<file path="src/rtl/mux_rr_arbiter.sv">
// Round-robin arbiter that owns the select of a shared 8:1 single-bit mux.
// Grants one requester at a time; a bounded tenure stops a holder from starving waiting requesters.
module mux_rr_arbiter #(
  parameter int unsigned MAX_HOLD = 4,
  parameter int unsigned CNT_W    = 8
) (
  input  logic             clk,
  input  logic             rst,
  input  logic [7:0]       req,
  output logic [7:0]       grant,
  output logic [2:0]       sel,
  output logic             busy,
  output logic [CNT_W-1:0] hold_cnt,
  output logic             state_o
);

  typedef enum logic {IDLE = 1'b0, GRANT = 1'b1} state_t;

  // Saturation point of the tenure counter; all-ones when tenure is unlimited.
  localparam logic [CNT_W-1:0] HOLD_SAT = (MAX_HOLD == 0) ? '1 : CNT_W'(MAX_HOLD);
  localparam logic             PREEMPT_EN = (MAX_HOLD != 0);

  state_t           state_q, state_d;
  logic [7:0]       grant_q, grant_d;
  logic [2:0]       sel_q, sel_d;
  logic             busy_q, busy_d;
  logic [CNT_W-1:0] hold_q, hold_d;
  logic [2:0]       last_q, last_d;

  logic [7:0] others;
  logic [2:0] win_all, win_others;
  logic       new_grant;
  logic [2:0] new_idx;

  // First set bit of v scanning upward from ptr+1, wrapping 7 -> 0; ptr itself ranks last.
  function automatic logic [2:0] rr_pick(input logic [7:0] v, input logic [2:0] ptr);
    logic [2:0] idx;
    logic       found;
    found   = 1'b0;
    rr_pick = '0;
    for (int i = 1; i <= 8; i++) begin
      idx = ptr + 3'(i);
      if (!found && v[idx]) begin
        found   = 1'b1;
        rr_pick = idx;
      end
    end
  endfunction

  always_comb begin
    state_d    = state_q;
    grant_d    = grant_q;
    sel_d      = sel_q;
    busy_d     = busy_q;
    hold_d     = hold_q;
    last_d     = last_q;
    new_grant  = 1'b0;
    new_idx    = '0;
    others     = req & ~(8'b1 << sel_q);
    win_all    = rr_pick(req, last_q);
    win_others = rr_pick(others, last_q);

    case (state_q)
      IDLE: begin
        if (|req) begin
          new_grant = 1'b1;
          new_idx   = win_all;
        end
      end
      GRANT: begin
        if (!req[sel_q]) begin
          if (|others) begin
            new_grant = 1'b1;
            new_idx   = win_all;
          end else begin
            state_d = IDLE;
            grant_d = '0;
            busy_d  = 1'b0;
            hold_d  = '0;
          end
        end else if (PREEMPT_EN && (hold_q >= HOLD_SAT) && (|others)) begin
          new_grant = 1'b1;
          new_idx   = win_others;
        end else if (hold_q != HOLD_SAT) begin
          hold_d = hold_q + 1'b1;
        end
      end
      default: state_d = IDLE;
    endcase

    if (new_grant) begin
      state_d = GRANT;
      last_d  = new_idx;
      sel_d   = new_idx;
      grant_d = 8'b1 << new_idx;
      busy_d  = 1'b1;
      hold_d  = CNT_W'(1);
    end
  end

  always_ff @(posedge clk) begin
    if (rst) begin
      state_q <= IDLE;
      grant_q <= '0;
      sel_q   <= '0;
      busy_q  <= 1'b0;
      hold_q  <= '0;
      last_q  <= 3'd7;
    end else begin
      state_q <= state_d;
      grant_q <= grant_d;
      sel_q   <= sel_d;
      busy_q  <= busy_d;
      hold_q  <= hold_d;
      last_q  <= last_d;
    end
  end

  assign grant    = grant_q;
  assign sel      = sel_q;
  assign busy     = busy_q;
  assign hold_cnt = hold_q;
  assign state_o  = state_q;

endmodule

</file>
<file path="config.mk">
export PLATFORM = asap7
export DESIGN_NAME = mux_rr_arbiter
export DESIGN_NICKNAME = d
export VERILOG_FILES = /design/src/rtl/mux_rr_arbiter.sv
export SDC_FILE = /design/constraint.sdc
export NUM_CORES = 1
export LEC_CHECK = 0
export ABC_AREA = 1
export BUFFER_PORTS_ARGS = -buffer_cell BUFx2_ASAP7_75t_R
export CAP_MARGIN = 20
export CORE_MARGIN = 2
export CORE_UTILIZATION = 25
export CORNER = BC
export DETAILED_ROUTE_END_ITERATION = 16
export HOLD_SLACK_MARGIN = 10.0
export MAX_ROUTING_LAYER = M5
export PLACE_DENSITY = 0.45
export SLEW_MARGIN = 0
export SYNTH_ARGS = -nofsm -noshare
export SYNTH_HDL_FRONTEND = slang
export SYNTH_SLANG_ARGS = --single-unit
</file>
<file path="constraint.sdc">
# times in ps, capacitances in fF
create_clock -name clk -period 420 [get_ports clk]
set_clock_uncertainty 20 [all_clocks]
set_input_delay 42 -clock clk [delete_from_list [all_inputs] [get_ports clk]]
set_output_delay 42 -clock clk [all_outputs]
set_load 2 [all_outputs]
</file>
<file path="asap7_excerpts/config.mk">
# Excerpt of asap7/config.mk
# The design's config.mk overrides what is set with ?=.
export DONT_USE_CELLS          = *x1p*_ASAP7* *xp*_ASAP7*
export DONT_USE_CELLS          += SDF* ICG*
export IO_PLACER_H             ?= M4
export IO_PLACER_V             ?= M5
export MIN_ROUTING_LAYER       ?= M2
export MIN_CLK_ROUTING_LAYER   ?= M4
export MAX_ROUTING_LAYER       ?= M7
</file>
<file path="asap7_excerpts/tech.lef">
# Excerpt of asap7/lef/asap7_tech_1x_201209.lef
LAYER M1
  TYPE ROUTING ;
  DIRECTION VERTICAL ;
  PITCH 0.036 ;
  WIDTH 0.018 ;
END M1
LAYER M2
  TYPE ROUTING ;
  DIRECTION HORIZONTAL ;
  WIDTH 0.018 ;
  PITCH 0.045 0.036 ;
END M2
LAYER M3
  TYPE ROUTING ;
  DIRECTION VERTICAL ;
  PITCH 0.036 ;
  WIDTH 0.018 ;
END M3
LAYER M4
  TYPE ROUTING ;
  DIRECTION HORIZONTAL ;
  PITCH 0.048 ;
  WIDTH 0.024 ;
END M4
LAYER M5
  TYPE ROUTING ;
  DIRECTION VERTICAL ;
  PITCH 0.048 ;
  WIDTH 0.024 ;
END M5
LAYER M6
  TYPE ROUTING ;
  DIRECTION HORIZONTAL ;
  PITCH 0.064 ;
  WIDTH 0.032 ;
END M6
LAYER M7
  TYPE ROUTING ;
  DIRECTION VERTICAL ;
  PITCH 0.064 ;
  WIDTH 0.032 ;
  TYPE ROUTING ;
  DIRECTION VERTICAL ;
END M7
# Excerpt of asap7/lef/asap7sc7p5t_28_R_1x_220121a.lef
SITE asap7sc7p5t
  CLASS CORE ;
  SIZE 0.054 BY 0.270 ;
END asap7sc7p5t
</file>
<file path="asap7_excerpts/setRC.tcl">
# Excerpt of asap7/setRC.tcl
# Resistance in kohm and capacitance in fF, per um of wire. Final timing uses extracted values instead.
set_layer_rc -layer M2 -resistance 4.62311E-02 -capacitance 1.84542E-01
set_layer_rc -layer M3 -resistance 3.63251E-02 -capacitance 1.53955E-01
set_layer_rc -layer M4 -resistance 2.03083E-02 -capacitance 1.89434E-01
set_layer_rc -layer M5 -resistance 1.93005E-02 -capacitance 1.71593E-01
set_layer_rc -layer M6 -resistance 1.18619E-02 -capacitance 1.76146E-01
set_layer_rc -layer M7 -resistance 1.25311E-02 -capacitance 1.47030E-01
set_wire_rc -signal -resistance 3.23151E-02 -capacitance 1.73323E-01
set_wire_rc -clock -resistance 5.13971E-02 -capacitance 1.44549E-01
</file>
<file path="asap7_excerpts/cells.lib">
/* An excerpt, not the whole library; the values are those that the flow read. It holds, for a
   selection of cell families, the type with the most total area after synthesis of run 1. Some
   cells of the worst setup path after layout of run 1 are included. Delay tables are given for some
   arcs of that path. Where several tables fit an arc's edges, the slowest sets its delay; tables
   that set no delay on this path are left out. Further tables are examples, with their first few
   index points only. All files have the units and conditions of the first. Everything else is left
   out. */
/* asap7/lib/NLDM/asap7sc7p5t_AO_RVT_FF_nldm_211120.lib.gz */
library (asap7sc7p5t_AO_RVT_FF_nldm_211120) {
  delay_model : table_lookup;
  capacitive_load_unit (1,ff);
  leakage_power_unit : "1pW";
  time_unit : "1ps";
  voltage_unit : "1V";
  input_threshold_pct_fall : 50;
  input_threshold_pct_rise : 50;
  nom_temperature : 0;
  nom_voltage : 0.77;
  output_threshold_pct_fall : 50;
  output_threshold_pct_rise : 50;
  slew_lower_threshold_pct_fall : 10;
  slew_lower_threshold_pct_rise : 10;
  slew_upper_threshold_pct_fall : 90;
  slew_upper_threshold_pct_rise : 90;
  operating_conditions (PVT_0P77V_0C) {
    process : 1;
    temperature : 0;
    voltage : 0.77;
  }
  cell (AOI21x1_ASAP7_75t_R) {
    area : 0.11664;
    leakage_power () {
      value : 80.7926;
    }
    pin (Y) {
      direction : output;
      function : "(!A1 * !B) + (!A2 * !B)";
    }
    pin (A1) {
      direction : input;
      capacitance : 1.23979;
      rise_capacitance : 1.22328;
      fall_capacitance : 1.23979;
    }
    pin (A2) {
      direction : input;
      capacitance : 1.08977;
      rise_capacitance : 1.08884;
      fall_capacitance : 1.08977;
    }
    pin (B) {
      direction : input;
      capacitance : 1.24162;
      rise_capacitance : 1.24162;
      fall_capacitance : 1.23913;
    }
  }
}
/* asap7/lib/NLDM/asap7sc7p5t_OA_RVT_FF_nldm_211120.lib.gz */
library (asap7sc7p5t_OA_RVT_FF_nldm_211120) {
  lu_table_template (delay_template_7x7_x1) {
    variable_1 : input_net_transition;
    variable_2 : total_output_net_capacitance;
  }
  cell (OAI21x1_ASAP7_75t_R) {
    area : 0.11664;
    leakage_power () {
      value : 91.5746;
    }
    pin (Y) {
      direction : output;
      function : "(!A1 * !A2) + (!B)";
      timing () {
        related_pin : "B";
        timing_sense : negative_unate;
        timing_type : combinational;
        when : "(!A1 * A2)";
        cell_fall (delay_template_7x7_x1) {
          index_1 ("5, 10, 20, 40, 80, 160, 320");
          index_2 ("0.72, 1.44, 2.88, 5.76, 11.52, 23.04, 46.08");
          values ( \
            "6.41503, 7.94793, 10.8912, 16.7177, 28.2227, 51.147, 97.0031", \
            "7.78411, 9.36725, 12.2977, 18.1639, 29.6751, 52.5956, 98.4508", \
            "9.66994, 11.7389, 15.2334, 21.1872, 32.652, 55.5896, 101.466", \
            "12.1052, 14.8063, 19.3571, 26.8192, 38.8282, 61.7045, 107.501", \
            "15.1958, 18.5703, 24.6103, 34.2527, 49.8587, 74.4561, 119.809", \
            "19.0765, 23.6156, 31.3625, 44.044, 64.2325, 95.8091, 145.462", \
            "23.9002, 29.6323, 39.6863, 56.1053, 82.5741, 124.173, 187.561" \
          );
        }
      }
    }
    pin (A1) {
      direction : input;
      capacitance : 1.23921;
      rise_capacitance : 1.23921;
      fall_capacitance : 1.22492;
    }
    pin (A2) {
      direction : input;
      capacitance : 1.07892;
      rise_capacitance : 1.07761;
      fall_capacitance : 1.07892;
    }
    pin (B) {
      direction : input;
      capacitance : 1.37889;
      rise_capacitance : 1.37827;
      fall_capacitance : 1.37889;
    }
  }
}
/* asap7/lib/NLDM/asap7sc7p5t_SIMPLE_RVT_FF_nldm_211120.lib.gz */
library (asap7sc7p5t_SIMPLE_RVT_FF_nldm_250407) {
  lu_table_template (delay_template_7x7) {
    variable_1 : input_net_transition;
    variable_2 : total_output_net_capacitance;
  }
  power_lut_template (power_template_7x7) {
    variable_1 : input_transition_time;
    variable_2 : total_output_net_capacitance;
  }
  cell (NAND2x1_ASAP7_75t_R) {
    area : 0.08748;
    cell_leakage_power : 73.0228;
    leakage_power () {
      value : 73.0228;
    }
    pin (Y) {
      direction : output;
      function : "(!A) + (!B)";
      internal_power () {
        related_pin : "B";
        rise_power (power_template_7x7) {
          index_1 ("5, 10");
          index_2 ("0.72, 1.44");
          values ( \
            "0.258992, 0.283162", \
            "0.236216, 0.257186" \
          );
        }
      }
    }
    pin (A) {
      direction : input;
      capacitance : 1.07898;
      rise_capacitance : 1.07898;
      fall_capacitance : 1.04531;
    }
    pin (B) {
      direction : input;
      capacitance : 1.08055;
      rise_capacitance : 1.07894;
      fall_capacitance : 1.08055;
    }
  }
  cell (NOR2x2_ASAP7_75t_R) {
    area : 0.1458;
    pin (Y) {
      direction : output;
      function : "(!A * !B)";
      timing () {
        related_pin : "B";
        timing_sense : negative_unate;
        timing_type : combinational;
        cell_fall (delay_template_7x7) {
          index_1 ("5, 10, 20, 40, 80, 160, 320");
          index_2 ("1.44, 2.88, 5.76, 11.52, 23.04, 46.08, 92.16");
          values ( \
            "5.86813, 7.70801, 11.1926, 17.9782, 31.4243, 58.2218, 111.784", \
            "7.20706, 9.18673, 12.7118, 19.545, 33.0224, 59.8424, 113.377", \
            "8.93499, 11.553, 15.7468, 22.679, 36.2024, 63.0602, 116.682", \
            "11.2469, 14.6501, 20.1329, 28.7236, 42.6161, 69.531, 123.135", \
            "14.3224, 18.793, 26.023, 37.358, 54.6758, 82.4575, 136.105", \
            "18.4472, 24.3319, 33.7411, 48.7668, 71.5415, 106.529, 162.142", \
            "23.7494, 31.6237, 44.0818, 63.6772, 93.9787, 140.067, 210.148" \
          );
        }
      }
    }
    pin (A) {
      direction : input;
      capacitance : 2.10831;
      rise_capacitance : 2.03878;
      fall_capacitance : 2.10831;
    }
    pin (B) {
      direction : input;
      capacitance : 2.22658;
      rise_capacitance : 2.22658;
      fall_capacitance : 2.22236;
    }
  }
}
/* asap7/lib/NLDM/asap7sc7p5t_SEQ_RVT_FF_nldm_220123.lib */
library (asap7sc7p5t_SEQ_RVT_FF_nldm_220123) {
  power_lut_template (passive_power_template_7x1) {
    variable_1 : input_transition_time;
  }
  cell (DFFHQNx1_ASAP7_75t_R) {
    area : 0.2916;
    leakage_power () {
      value : 150.698;
    }
    pin (QN) {
      direction : output;
      function : "IQN";
    }
    pin (CLK) {
      direction : input;
      capacitance : 0.52201;
      rise_capacitance : 0.517449;
      fall_capacitance : 0.52201;
      internal_power () {
        when : "(!D * !QN)";
        fall_power (passive_power_template_7x1) {
          index_1 ("5, 10, 20");
          values ( \
            "0.729938, 0.724046, 0.718802" \
          );
        }
      }
    }
    pin (D) {
      direction : input;
      capacitance : 0.62135;
      rise_capacitance : 0.62135;
      fall_capacitance : 0.619256;
    }
    ff (IQN,IQNN) {
      clocked_on : "CLK";
      next_state : "!D";
    }
  }
}
</file>
Word-level counts from Yosys, hierarchy flattened
Index checks and enable logic that the tools add are counted.
{ "classes": {"muxes": 90, "n_addsub": 8, "shift": 2, "div": 0, "n_bitwise": 3, "n_eq_ne": 9, "n_lt_le_gt_ge": 10, "n_mul": 0, "n_reduce_logical": 36} }
{ "op_table": {"columns": ["op", "count"], "rows": [
  ["$mux W3", 20],
  ["$mux W8", 7],
  ["$bmux W1 S3", 17],
  ["$mux W1", 44],
  ["$lt A3 B4 Y1 const B", 9],
  ["$reduce_or A8 Y1", 2],
  ["$shl A1 B3 Y8 const A", 2],
  ["$logic_and A1 B1 Y1", 15],
  ["$logic_not A1 Y1", 14],
  ["$add A3 B3 Y3 const B", 4],
  ["$add A8 B1 Y8 const B", 1],
  ["$and A8 B8 Y8", 1],
  ["$ge A8 B3 Y1 const B", 1],
  ["$ne A2 B2 Y1 const B", 4],
  ["$ne A8 B3 Y1 const B", 1],
  ["$not A8 Y8", 1],
  ["$reduce_and A4 Y1", 2],
  ["$add A3 B2 Y3 const B", 2],
  ["$ne A3 B3 Y1 const B", 2],
  ["$pmux W3 S2", 1],
  ["$add A3 B1 Y3 const B", 1],
  ["$ne A3 B2 Y1 const B", 1],
  ["$reduce_and A3 Y1", 1],
  ["$ne A2 B1 Y1 const B", 1],
  ["other kinds (4)", 4]
]} }
{ "totals": {"ramBits": 0, "wordCells": 165, "rom_bits": 0, "out_inout_bits": 21, "regBits": 24, "latch_bits": 0, "memories": 0, "inputBits": 10} }

Longest topological paths before layout
Gate-level depths: netlist of run 1.
{ "logic_depth": {"depth_word": 32, "mapped_depth": 21, "mapped_depth_nobuf": 20} }

Worst setup path after synthesis of run 1
No wires, ideal clock.
{ "synth_timing": {"path_type": "register -> register", "startpoint": "register last_q[0]", "endpoint": "register grant_q[0] (netlist: grant[0])", "path_slack_ps": 66.1, "arrival_time_ps": 322.3, "t_required_ps": 388.4, "setup_time_ps": 11.6, "period_less_slack_ps": 353.9, "path_stages_with_launch": 18, "n_path_buf": 2, "path_cell_list": "DFFHQNx1 > BUFx6f > XOR2x2 > INVx3 > BUFx6f > OR2x2 > AOI21x1 > NOR2x2 > NOR3x2 > NAND2x2 > NOR2x2 > NAND2x2 > NOR2x2 > AO21x1 > OAI21x1 > NOR2x2 > NAND3x1 > AOI21x1"} }
{ "synth_via": {"elab_chain_cells": 30, "word_cells_on_any_way": 104, "classes_between": "add/sub (7); shift (1); mux (68); reduce/logical (28)"} }
{ "synth_lines": {"columns": ["item", "line_no", "source"], "rows": [
  ["start: declaration", "28", "logic [2:0] last_q, last_d;"],
  ["start signal: assignment", "115", "last_q <= last_d;"],
  ["$add A3 B1 Y3", "42", "idx = ptr + 3'(i);"],
  ["$bmux W1 S3", "43", "if (!found && v[idx]) begin"],
  ["$mux W1 (not written as such)", "43", null],
  ["$mux W1", "43", null],
  ["$logic_not A1 Y1", "43", null],
  ["$logic_and A1 B1 Y1", "43", null],
  ["$mux W1", "43", null],
  ["$logic_not A1 Y1", "43", null],
  ["[14 not listed]", null, null],
  ["$logic_not A1 Y1", "43", null],
  ["$logic_and A1 B1 Y1", "43", null],
  ["$mux W3", "43", null],
  ["$mux W3 (on tied branches)", "72, 81", null],
  ["$mux W3", "71", "if (!req[sel_q]) begin"],
  ["$pmux W3 S2 *", "63", "case (state_q)"],
  ["$shl A1 B3 Y8 *", "95", "grant_d = 8'b1 << new_idx;"],
  ["$mux W8 *", "91", "if (new_grant) begin"],
  ["end signal: assignment", "111", "grant_q <= grant_d;"],
  ["end: declaration", "24", "logic [7:0] grant_q, grant_d;"]
]} }
Every way passes the cells marked *; elsewhere a longest branch is shown, timed or not. The select of a mux whose other input is x is not followed.
A chain may end at the register's enable or synchronous reset.

Worst setup path in the final report of run 1
{ "layout_timing": {"startpoint": "register last_q[0]", "endpoint": "register grant_q[2] (netlist: grant[2])"} }
Same word-level chain as after synthesis.

The excerpt's cells in the synthesized netlist of run 1
{ "synth_cells_by_type": {"columns": ["cell", "count", "total_area_um2"], "rows": [
  ["NAND2x1", 84, 7.348],
  ["DFFHQNx1", 24, 6.998],
  ["OAI21x1", 57, 6.648],
  ["AOI21x1", 45, 5.249],
  ["NOR2x2", 4, 0.583],
  ["types not in the excerpt (27)", 264, 22.891],
  ["all cells", 478, 49.718]
]} }

Cell delays on the worst setup path of the routed design of run 1
Loads are pin plus wire capacitance. Wire resistance can move a delay away from a plain table lookup.
{ "layout_launch": {"path_type": "register -> register", "launch_clk_at_ps": 40.3} }
{ "layout_path_arcs": {"columns": ["cell", "pins", "edge_in_out", "wire_delay_in_ps", "in_slew_ps", "load_fF", "arc_delay_ps"], "rows": [
  ["DFFHQNx1", "CLK to QN", "rise to rise", 0.0, 21.4, 7.22, 59.5],
  ["XOR2x2", "A to Y", "rise to fall", 1.0, 52.1, 13.70, 47.0],
  ["INVx3", "A to Y", "fall to rise", 1.0, 41.8, 16.09, 28.6],
  ["NAND2x1", "A to Y", "rise to fall", 1.8, 42.6, 1.30, 11.0],
  ["NAND2x1", "B to Y", "fall to rise", 0.1, 13.1, 2.29, 13.2],
  ["NAND2x1", "B to Y", "rise to fall", 0.2, 19.6, 2.87, 13.6],
  ["NAND2x2", "B to Y", "fall to rise", 0.2, 18.3, 9.20, 21.1],
  ["NOR3x2", "B to Y", "rise to fall", 0.9, 34.8, 5.14, 21.2],
  ["NAND2x2", "B to Y", "fall to rise", 0.4, 25.5, 4.00, 15.8],
  ["NOR2x2", "B to Y", "rise to fall", 0.4, 19.3, 6.47, 16.1],
  ["NAND2x2", "B to Y", "fall to rise", 0.7, 24.9, 4.59, 16.6],
  ["OAI21x1", "A2 to Y", "rise to fall", 0.4, 21.0, 1.31, 9.9],
  ["NAND2x1", "B to Y", "fall to rise", 0.1, 12.5, 1.79, 11.6],
  ["INVx1", "A to Y", "rise to fall", 0.1, 17.8, 1.07, 8.3],
  ["NAND2x1", "A to Y", "fall to rise", 0.0, 9.8, 1.91, 12.5],
  ["OAI21x1", "B to Y", "rise to fall", 0.3, 16.8, 5.31, 18.8],
  ["AOI21x1", "B to Y", "fall to rise", 1.2, 30.6, 2.26, 18.5],
  ["NAND2x1", "B to Y", "rise to fall", 0.2, 23.3, 1.18, 9.4],
  ["AOI21x1", "A2 to Y", "fall to rise", 0.1, 12.1, 0.67, 9.0]
]} }
{ "layout_path_end": {"arrival_time_ps": 411.4, "t_required_ps": 431.9, "path_slack_ps": 20.6} }

==> results of run 1 <==
-- path summary, 6_finish.rpt --
check | startpoint | end | cells after the start | slack [ps]
worst max-delay path | last_q[0] | grant[2] | 18 | 21
worst min-delay path | rst | grant[6] | 3 | 14
worst max register to register | last_q[0] | grant[2] | 18 | 21
worst min register to register | grant[4] | grant[4] | 3 | 29
-- synth_stat cells (2+ instances only) --
master,number,area (um^2)
OR3x1,2,0.1750
NOR2x2,4,0.5832
NAND2x1,84,7.348
DFFHQNx1,24,6.998
AOI21x1,45,5.249
OR4x1,2,0.2041
NAND2x2,4,0.5832
INVx2,6,0.3499
AO22x1,4,0.5249
NAND3x1,9,1.443
OR2x2,3,0.2624
XOR2x2,4,0.6415
OAI21x1,57,6.648
AND3x1,20,1.750
AND2x2,15,1.312
BUFx3,5,0.4374
INVx3,2,0.1458
INVx1,66,2.887
AND4x1,3,0.3062
NOR2x1,54,4.724
NOR3x1,9,1.443
BUFx2,7,0.5103
OA21x2,9,0.9185
AO21x1,29,2.537
BUFx6f,4,0.5832
-- sequential cells by signal (all words and copies together) (netlist names) --
| register | flops |
|---|---|
| hold_cnt | 8 |
| busy | 1 |
| sel | 3 |
| state_o | 1 |
| last_q | 3 |
| grant | 8 |
-- tightest hold or removal path: stages --
cell	delay (ps)
BUFx2	10
BUFx2	26
AOI21x1	9
-- metal layers --
layer,global-route usage [%],routed length (um),up-vias
M7,-,0,-
M6,-,0,0
M5,0.4947,12,0
M4,0.6852,48,17
M3,9.291,595,104
M2,10.14,499,2088
M1,-,-,1613
-- what timing repair did --
| action | 4_1_cts | 5_1_grt |
|---|---|---|
| hold endpoints to repair | 10 | 0 |
| hold buffers | 1 | 0 |
| setup buffers | 0 | 0 |
-- cell type report --
cell class / instances / area (um^2)
fillers: 950 / 138.6
multi-input cells: 363 / 37.69
flip-flops and latches: 24 / 6.998
inverters: 74 / 3.383
repair buffers: 43 / 3.310
well taps: 102 / 2.974
clock buffers: 3 / 0.3062
clock inverters: 1 / 0.07290
-- through the flow --
stage	setup slack (ps)	util [%]
2_1_floorplan	66.10	-
3_3_place_gp	23.67	28.08
3_5_place_dp	23.01	28.08
4_1_cts	20.99	28.31
5_1_grt	4.127	28.31
6_report	20.55	28.31
-- logic make-up (layout without fill, tap and decap cells) --
kind of cell	Yosys count	count (layout)
xor+xnor	4	4
buf+inv	91	121
simple gates	211	211
flops	24	24
compound gates	148	148
==> run_results.csv, run 1 <==
group,metric,value,unit
yosys,synthXorXnorAreaFrac,1.290,%
final_layout,diodes,0,
yosys,yosysWarnings,1,
outcome,outcome,"finished, final reports clean",
placed_design,placed_cells,605,
setup_path,critPathTopFamily,"simple AND/OR/NAND/NOR gates",
yosys,synthAdderAreaFrac,0,%
grt,grt_pass1_wl,1826,um
clock_tree,cts_tree,"done",
final_layout,syn2layout_area_growth,10.09,%
routing,vias,3822,
floorplanning,ios,31,
setup_path,crit_top_cell,"NAND2x1",
routing,ant_nets,0,
setup_path,cp.arrival,411,ps
timing,max_freq,2503,MHz
floorplanning,die_h,18.10,um
clock_tree,insertion_delay,41,ps
yosys,syn_avg_cell_area,0.1040,um^2
yosys,ys_seq_area_share,14.08,%
final_layout,most-common-layout-cells,"NAND2x1 (84), INVx1 (66), OAI21x1 (57), NOR2x1 (54), AOI21x1 (45)",
setup_path,start_kind,"flop",
timing,worst_slew_pin_slew,77.34,ps
clock_tree,cts-root-buf,"BUFx4",
placed_design,place.gp.congestion,0.5930,
clock_tree,cts_made_buffers,3,
placed_design,port_buffers,30,
timing,rsz0062_at_grt,"no",
timing,holdWs,14.40,ps
clock_tree,h-tree-depth,1,
timing,finalSetupViolations,0,
setup_path,critPathMaxFanout,13,
placed_design,place_area,54.28,um^2
setup_path,worstPathCellList,"XOR2x2, INVx3, NAND2x1, NAND2x1, NAND2x1, NAND2x2, NOR3x2, NAND2x2, NOR2x2, NAND2x2, OAI21x1, NAND2x1, INVx1, NAND2x1, OAI21x1, AOI21x1, NAND2x1, AOI21x1",
clock_tree,cts.sinks,24,
routing,post_drt_wl_per_cell,1.892,um
hold_path,hold_class,"in -> reg",
yosys,ys.flop_type,"DFFHQNx1",
floorplanning,coreArea,193.3,um^2
yosys,synth_comb_area_leader,"simple AND/OR/NAND/NOR gates",
setup_path,critPathSlowestCell,"DFFHQNx1",
clock_tree,path_clk_slew,22,ps
grt,grt_pass1_vias,3508,
setup_path,critPathBufInv,2,
final_layout,final_common_cell,"NAND2x1",
yosys,synthArstFlopShare,0,%
routing,via_per_inst,6.266,
grt,grt.total_usage,5.615,%
yosys,netlist_area,49.72,um^2
setup_path,crit_type,"reg -> reg",
timing,final-hold-violation-count,0,
setup_path,cp_data_required_time,432,ps
routing,drtIter0Drc,70,
floorplanning,dieArea,327.7,um^2
final_layout,design_area,54.73,um^2
clock_tree,post_cts_resized,0,
grt,grt_start_max_net_pins,17,
timing,min_period,399.4,ps
routing,drtPass1Iterations,3,
yosys,synth.distinct_cells,32,
timing,fin_crit_sh,95.11,%
yosys,synth_simple_gate_area_share,41.32,%
final_layout,stdcell_count,610,
setup_path,endpoint_kind,"flop",
clock_tree,clock_path_buffers,2,
placed_design,hpwl,1005,um
run,cap_violations,0,
yosys,syn_inst,478,
yosys,synth_nets,488,
final_layout,fin_nets,519,
floorplanning,rows,51,
timing,finalSetupTns,0,ps
timing,relSlewSlack,75.83,%
routing,route.detailed.drc,0,
grt,grt.overflow.total,0,
floorplanning,die_w,18.10,um
yosys,synth_compound_area_share,33.20,%
floorplanning,start_util,25.72,%
final_layout,drive_gt1_share,19.09,%
setup_path,slowest_delay,60,ps
yosys,synth-seq-cells,24,
routing,wl,1154,um
timing,drv_slew,0,
Power of run 1 is not shown: default switching activity piles up to over one toggle a cycle in this logic, so the estimate is an artifact.
==> run 2: changes to the inputs <==
==> constraint.sdc (replaced) <==
# times in ps, capacitances in fF
create_clock -name clk -period 465 [get_ports clk]
set_clock_uncertainty 20 [all_clocks]
set_input_delay 46.5 -clock clk [delete_from_list [all_inputs] [get_ports clk]]
set_output_delay 46.5 -clock clk [all_outputs]
set_load 2 [all_outputs]
==> run 2 against run 1 <==
  * Hold slack gained 5.1 ps
  * Flip-flop and latch count is the same
  * Critical path depth shrank 2
  * Non-clock buffer count shrank 6
  * Setup slack gained 31 ps
  * Maximum frequency shrank 3.3%
  * Register-to-register slack gained 31 ps
  * Count of clock-buffer cells in the layout is the same
  * Critical path type unchanged
  * Largest cell class unchanged
==> run_results.csv, run 2 (synthesized netlist as in run 1, its figures left out) <==
group,metric,value,unit
timing,finalSetupViolations,0,
clock_tree,path_clk_slew,21,ps
setup_path,crit_type,"reg -> reg",
setup_path,r2r_slack,52,ps
timing,final-hold-violation-count,0,
clock_tree,cts_made_buffers,3,
setup_path,endpoint_kind,"flop",
setup_path,critPathSlowestCell,"DFFHQNx1",
routing,drtPass1Iterations,3,
floorplanning,start_util,25.72,%
timing,worst_slew_pin_slew,90.31,ps
setup_path,critPathMaxFanout,33,
clock_tree,insertion_delay,41,ps
floorplanning,dieArea,327.7,um^2
placed_design,place_area,53.81,um^2
setup_path,critPathTopFamily,"simple AND/OR/NAND/NOR gates",
final_layout,utilization,28.07,%
hold_path,hold_class,"in -> reg",
grt,busiest_layer,"M2",
timing,drv_slew,0,
timing,finalSetupTns,0,ps
final_layout,final_common_cell,"NAND2x1",
placed_design,place.gp.congestion,0.6136,
clock_tree,cts_tree,"done",
floorplanning,die_w,18.10,um
placed_design,port_buffers,30,
setup_path,cp.arrival,435,ps
routing,vias,3745,
final_layout,design_area,54.27,um^2
timing,min_period,413.1,ps
timing,rsz0062_at_grt,"no",
outcome,outcome,"finished, final reports clean",
floorplanning,rows,51,
setup_path,cp_data_required_time,487,ps
routing,ant_nets,0,
timing,fin_crit_sh,88.83,%
setup_path,worstPathCellList,"BUFx6f, NAND2x1, XOR2x2, INVx1, AND3x1, NOR2x2, NOR3x2, NAND2x2, NOR2x2, NAND2x2, NOR2x2, AO21x1, OAI21x1, NOR2x2, NAND3x1, AOI21x1",
routing,route.detailed.drc,0,
grt,m4_usage,1.214,%
floorplanning,die_h,18.10,um
placed_design,hpwl,964.5,um
grt,grt.overflow.total,0,
grt,grt_pass1_vias,3659,
final_layout,syn2layout_area_growth,9.149,%
grt,grt.total_usage,5.698,%
setup_path,crit_top_cell,"NOR2x2",
final_layout,diodes,0,
clock_tree,cts.sinks,24,
final_layout,drive_gt1_share,18.13,%
timing,max_freq,2421,MHz
final_layout,most-common-layout-cells,"NAND2x1 (84), INVx1 (66), OAI21x1 (57), NOR2x1 (54), AOI21x1 (45)",
clock_tree,h-tree-depth,1,
setup_path,slowest_delay,44,ps
floorplanning,ios,31,
setup_path,critPathBufInv,2,
clock_tree,cts-root-buf,"BUFx4",
timing,relSlewSlack,71.78,%
clock_tree,clock_path_buffers,2,
final_layout,fin_nets,513,
setup_path,start_kind,"flop",
run,cap_violations,0,
clock_tree,post_cts_resized,0,
grt,m2_usage,10.04,%
clock_tree,cts_setup_buffers,0,
routing,via_per_inst,6.200,
routing,wl,1144,um
grt,grt_start_max_net_pins,34,
floorplanning,coreArea,193.3,um^2
grt,grt_pass1_wl,1870,um
routing,drtIter0Drc,65,
routing,post_drt_wl_per_cell,1.894,um
grt,grtUsagem3,9.319,%
run 2: through the flow:
step,worst slack [ps],std cells,hold WS [ps]
5_1_grt,33.00,604,19.88
3_3_place_gp,51.54,599,28.47
3_5_place_dp,52.31,599,28.57
6_report,51.94,604,19.49
4_1_cts,59.23,604,18.44
2_1_floorplan,111.1,478,28.47
run 2: cell type report:
type	instances	area, um^2
multi-input cells	363	37.69
repair buffers	37	2.843
inverters	74	3.383
well taps	102	2.974
flip-flops and latches	24	6.998
fillers	948	139.1
clock buffers	3	0.3062
clock inverters	1	0.07290
run 2: timing repair:
action,4_1_cts,5_1_grt
hold buffers,1,0
endpoints found under the setup margin,0,0
hold endpoints to repair,8,0
run 2: worst reg2reg max path: stages (launching register included):
cell and delay, ps:
DFFHQNx1 44, BUFx6f 25, NAND2x1 39, XOR2x2 31
INVx1 27, AND3x1 25, NOR2x2 14, NOR3x2 17
NAND2x2 17, NOR2x2 16, NAND2x2 18, NOR2x2 12
AO21x1 19, OAI21x1 34, NOR2x2 26, NAND3x1 21
AOI21x1 9
run 2: routing by layer:
metal | up-vias | part of all wire, % | wire length [um]
M1 | 1600 | - | -
M2 | 2023 | 43 | 490
M3 | 107 | 51 | 582
M4 | 15 | 5.2 | 59
M5 | 0 | 0.96 | 11
M6 | 0 | 0 | 0
M7 | - | 0 | 0
run 2: path summary, 6_finish.rpt:
| check | start | endpoint | cells past startpoint |
|---|---|---|---|
| worst max-delay path | last_q[0] | grant[0] | 16 |
| worst max register to register | last_q[0] | grant[0] | 16 |
| worst min register to register | grant[4] | grant[4] | 3 |
| worst min-delay path | rst | grant[5] | 3 |
Power of run 2 is left out for the same reason.
==> run 3: changes to the inputs <==
--- a/config.mk
+++ b/config.mk
@@ -8,13 +8,15 @@
 export ABC_AREA = 1
 export BUFFER_PORTS_ARGS = -buffer_cell BUFx2_ASAP7_75t_R
 export CAP_MARGIN = 20
+export CELL_PAD_IN_SITES_DETAIL_PLACEMENT = 0
+export CELL_PAD_IN_SITES_GLOBAL_PLACEMENT = 1
 export CORE_MARGIN = 2
 export CORE_UTILIZATION = 25
 export CORNER = BC
 export DETAILED_ROUTE_END_ITERATION = 16
 export HOLD_SLACK_MARGIN = 10.0
 export MAX_ROUTING_LAYER = M5
-export PLACE_DENSITY = 0.45
+export PLACE_DENSITY = 0.54
 export SLEW_MARGIN = 0
 export SYNTH_ARGS = -nofsm -noshare
 export SYNTH_HDL_FRONTEND = slang
==> run 3 against run 2 <==
  * Setup slack improved by 8.5 ps
  * Hold slack lost 0.82 ps
  * Non-clock buffer count rose by 3
  * First-iteration DRC count decreased by 25%
  * Global-route usage grew 0.066 points
  * Cell count is 0.50% higher
  * Die area stayed put
  * Cell area grew 0.48%
  * Routed wire length grew 2.4%
  * Via count increased by 0.40%
  * Largest cell class unchanged
  * Sequential share of layout area down 0.062 points
  * Count of clock-buffer cells in the layout is the same
==> run_results.csv, run 3 (synthesized netlist as in run 1, its figures left out) <==
group,metric,value,unit
timing,rsz0062_at_grt,"no",
routing,drtPass1Iterations,4,
clock_tree,cts-root-buf,"BUFx4",
setup_path,startpoint,"last_q[0]",
grt,busiest_layer,"M2",
final_layout,drive_gt1_share,18.61,%
clock_tree,cts.sinks,24,
grt,m2_usage,10.46,%
floorplanning,coreArea,193.3,um^2
hold_path,hold_start,"rst",
grt,grtUsagem3,9.529,%
clock_tree,cts_setup_buffers,0,
grt,grt.overflow.total,0,
final_layout,syn2layout_area_growth,9.677,%
timing,fin_crit_sh,87.01,%
setup_path,endpoint_kind,"flop",
final_layout,final_common_cell,"NAND2x1",
setup_path,critPathMaxFanout,33,
timing,min_period,404.6,ps
floorplanning,die_w,18.10,um
setup_path,r2r_start,"last_q[0]",
clock_tree,path_clk_slew,21,ps
placed_design,hpwl,1002,um
setup_path,cp_data_required_time,476,ps
floorplanning,ios,31,
clock_tree,postCtsHoldBufs,1,
clock_tree,cts_made_buffers,3,
grt,grt_pass1_wl,1882,um
floorplanning,start_util,25.72,%
routing,drtIter0Drc,49,
run,cap_violations,0,
timing,finalSetupTns,0,ps
placed_design,port_buffers,30,
timing,finalSetupViolations,0,
timing,max_freq,2472,MHz
routing,via_per_inst,6.194,
grt,grt.total_usage,5.763,%
setup_path,start_kind,"flop",
timing,worst_slew_pin_slew,89.36,ps
routing,wl,1172,um
final_layout,fin_nets,516,
clock_tree,cts_tree,"done",
floorplanning,rows,51,
timing,drv_slew,0,
clock_tree,insertion_delay,40,ps
routing,ant_nets,0,
routing,post_drt_wl_per_cell,1.931,um
grt,m4_usage,0.6131,%
timing,relSlewSlack,72.08,%
final_layout,most-common-layout-cells,"NAND2x1 (84), INVx1 (66), OAI21x1 (57), NOR2x1 (54), AOI21x1 (45)",
placed_design,place.gp.congestion,0.6059,
clock_tree,h-tree-depth,1,
timing,final-hold-violation-count,0,
routing,route.detailed.drc,0,
setup_path,cp.arrival,416,ps
floorplanning,dieArea,327.7,um^2
clock_tree,post_cts_resized,0,
floorplanning,die_h,18.10,um
grt,grt_pass1_vias,3673,
hold_path,hold_class,"in -> reg",
outcome,outcome,"finished, final reports clean",
routing,vias,3760,
grt,grt_start_max_net_pins,34,
clock_tree,clock_path_buffers,2,
final_layout,diodes,0,
setup_path,crit_type,"reg -> reg",
-- run 3: changes by cell type in the layout (fill, tap and decap cells not counted) --
cell,previous run,this run
BUFx3,5,8
-- run 3: worst paths after layout --
check | end | slack (ps) | cells past startpoint
min reg2reg | grant[6] | 29 | 3
max | grant[5] | 60 | 16
max reg2reg | grant[5] | 60 | 16
min | grant[5] | 19 | 3
-- run 3: routing by layer --
| layer | vias to the layer above | wire, um |
|---|---|---|
| M7 | - | 0 |
| M6 | 0 | 0 |
| M5 | 0 | 17 |
| M4 | 19 | 39 |
| M3 | 104 | 600 |
| M2 | 2031 | 514 |
| M1 | 1606 | - |
-- run 3: worst max-delay path, stage by stage, from the launching register on --
cell      delay [ps]
DFFHQNx1          45
BUFx6f            26
INVx2             12
BUFx3             29
NAND2x1           25
AOI21x1           13
OAI21x1           12
NAND2x1           15
NAND2x1           32
NOR3x1            29
NAND3x1           26
OAI21x1           11
NAND2x1           15
NAND2x1            9
AOI21x1           28
NAND3x1           13
AOI21x1           11
-- run 3: cell type report --
| class | count | area (um^2) |
|---|---|---|
| Clock inverter | 1 | 0.07290 |
| Sequential cell | 24 | 6.998 |
| Fill cell | 983 | 138.8 |
| Timing Repair Buffer | 40 | 3.106 |
| Multi-Input combinational cell | 363 | 37.69 |
| Tap cell | 102 | 2.974 |
| Inverter | 74 | 3.383 |
| Clock buffer | 3 | 0.3062 |
-- run 3: stage by stage --
stage,setup WS [ps],instance area (um^2),cells,utilization (%),hold WS [ps]
after floorplan,111.1,49.72,478,-,28.47
after global placement,66.88,54.08,602,27.97,28.46
after detailed placement,63.18,54.08,602,27.97,28.44
after CTS,64.56,54.53,607,28.21,19.01
after global routing,46.67,54.53,607,28.21,18.94
final,60.41,54.53,607,28.21,18.66
Power of run 3 is left out for the same reason.
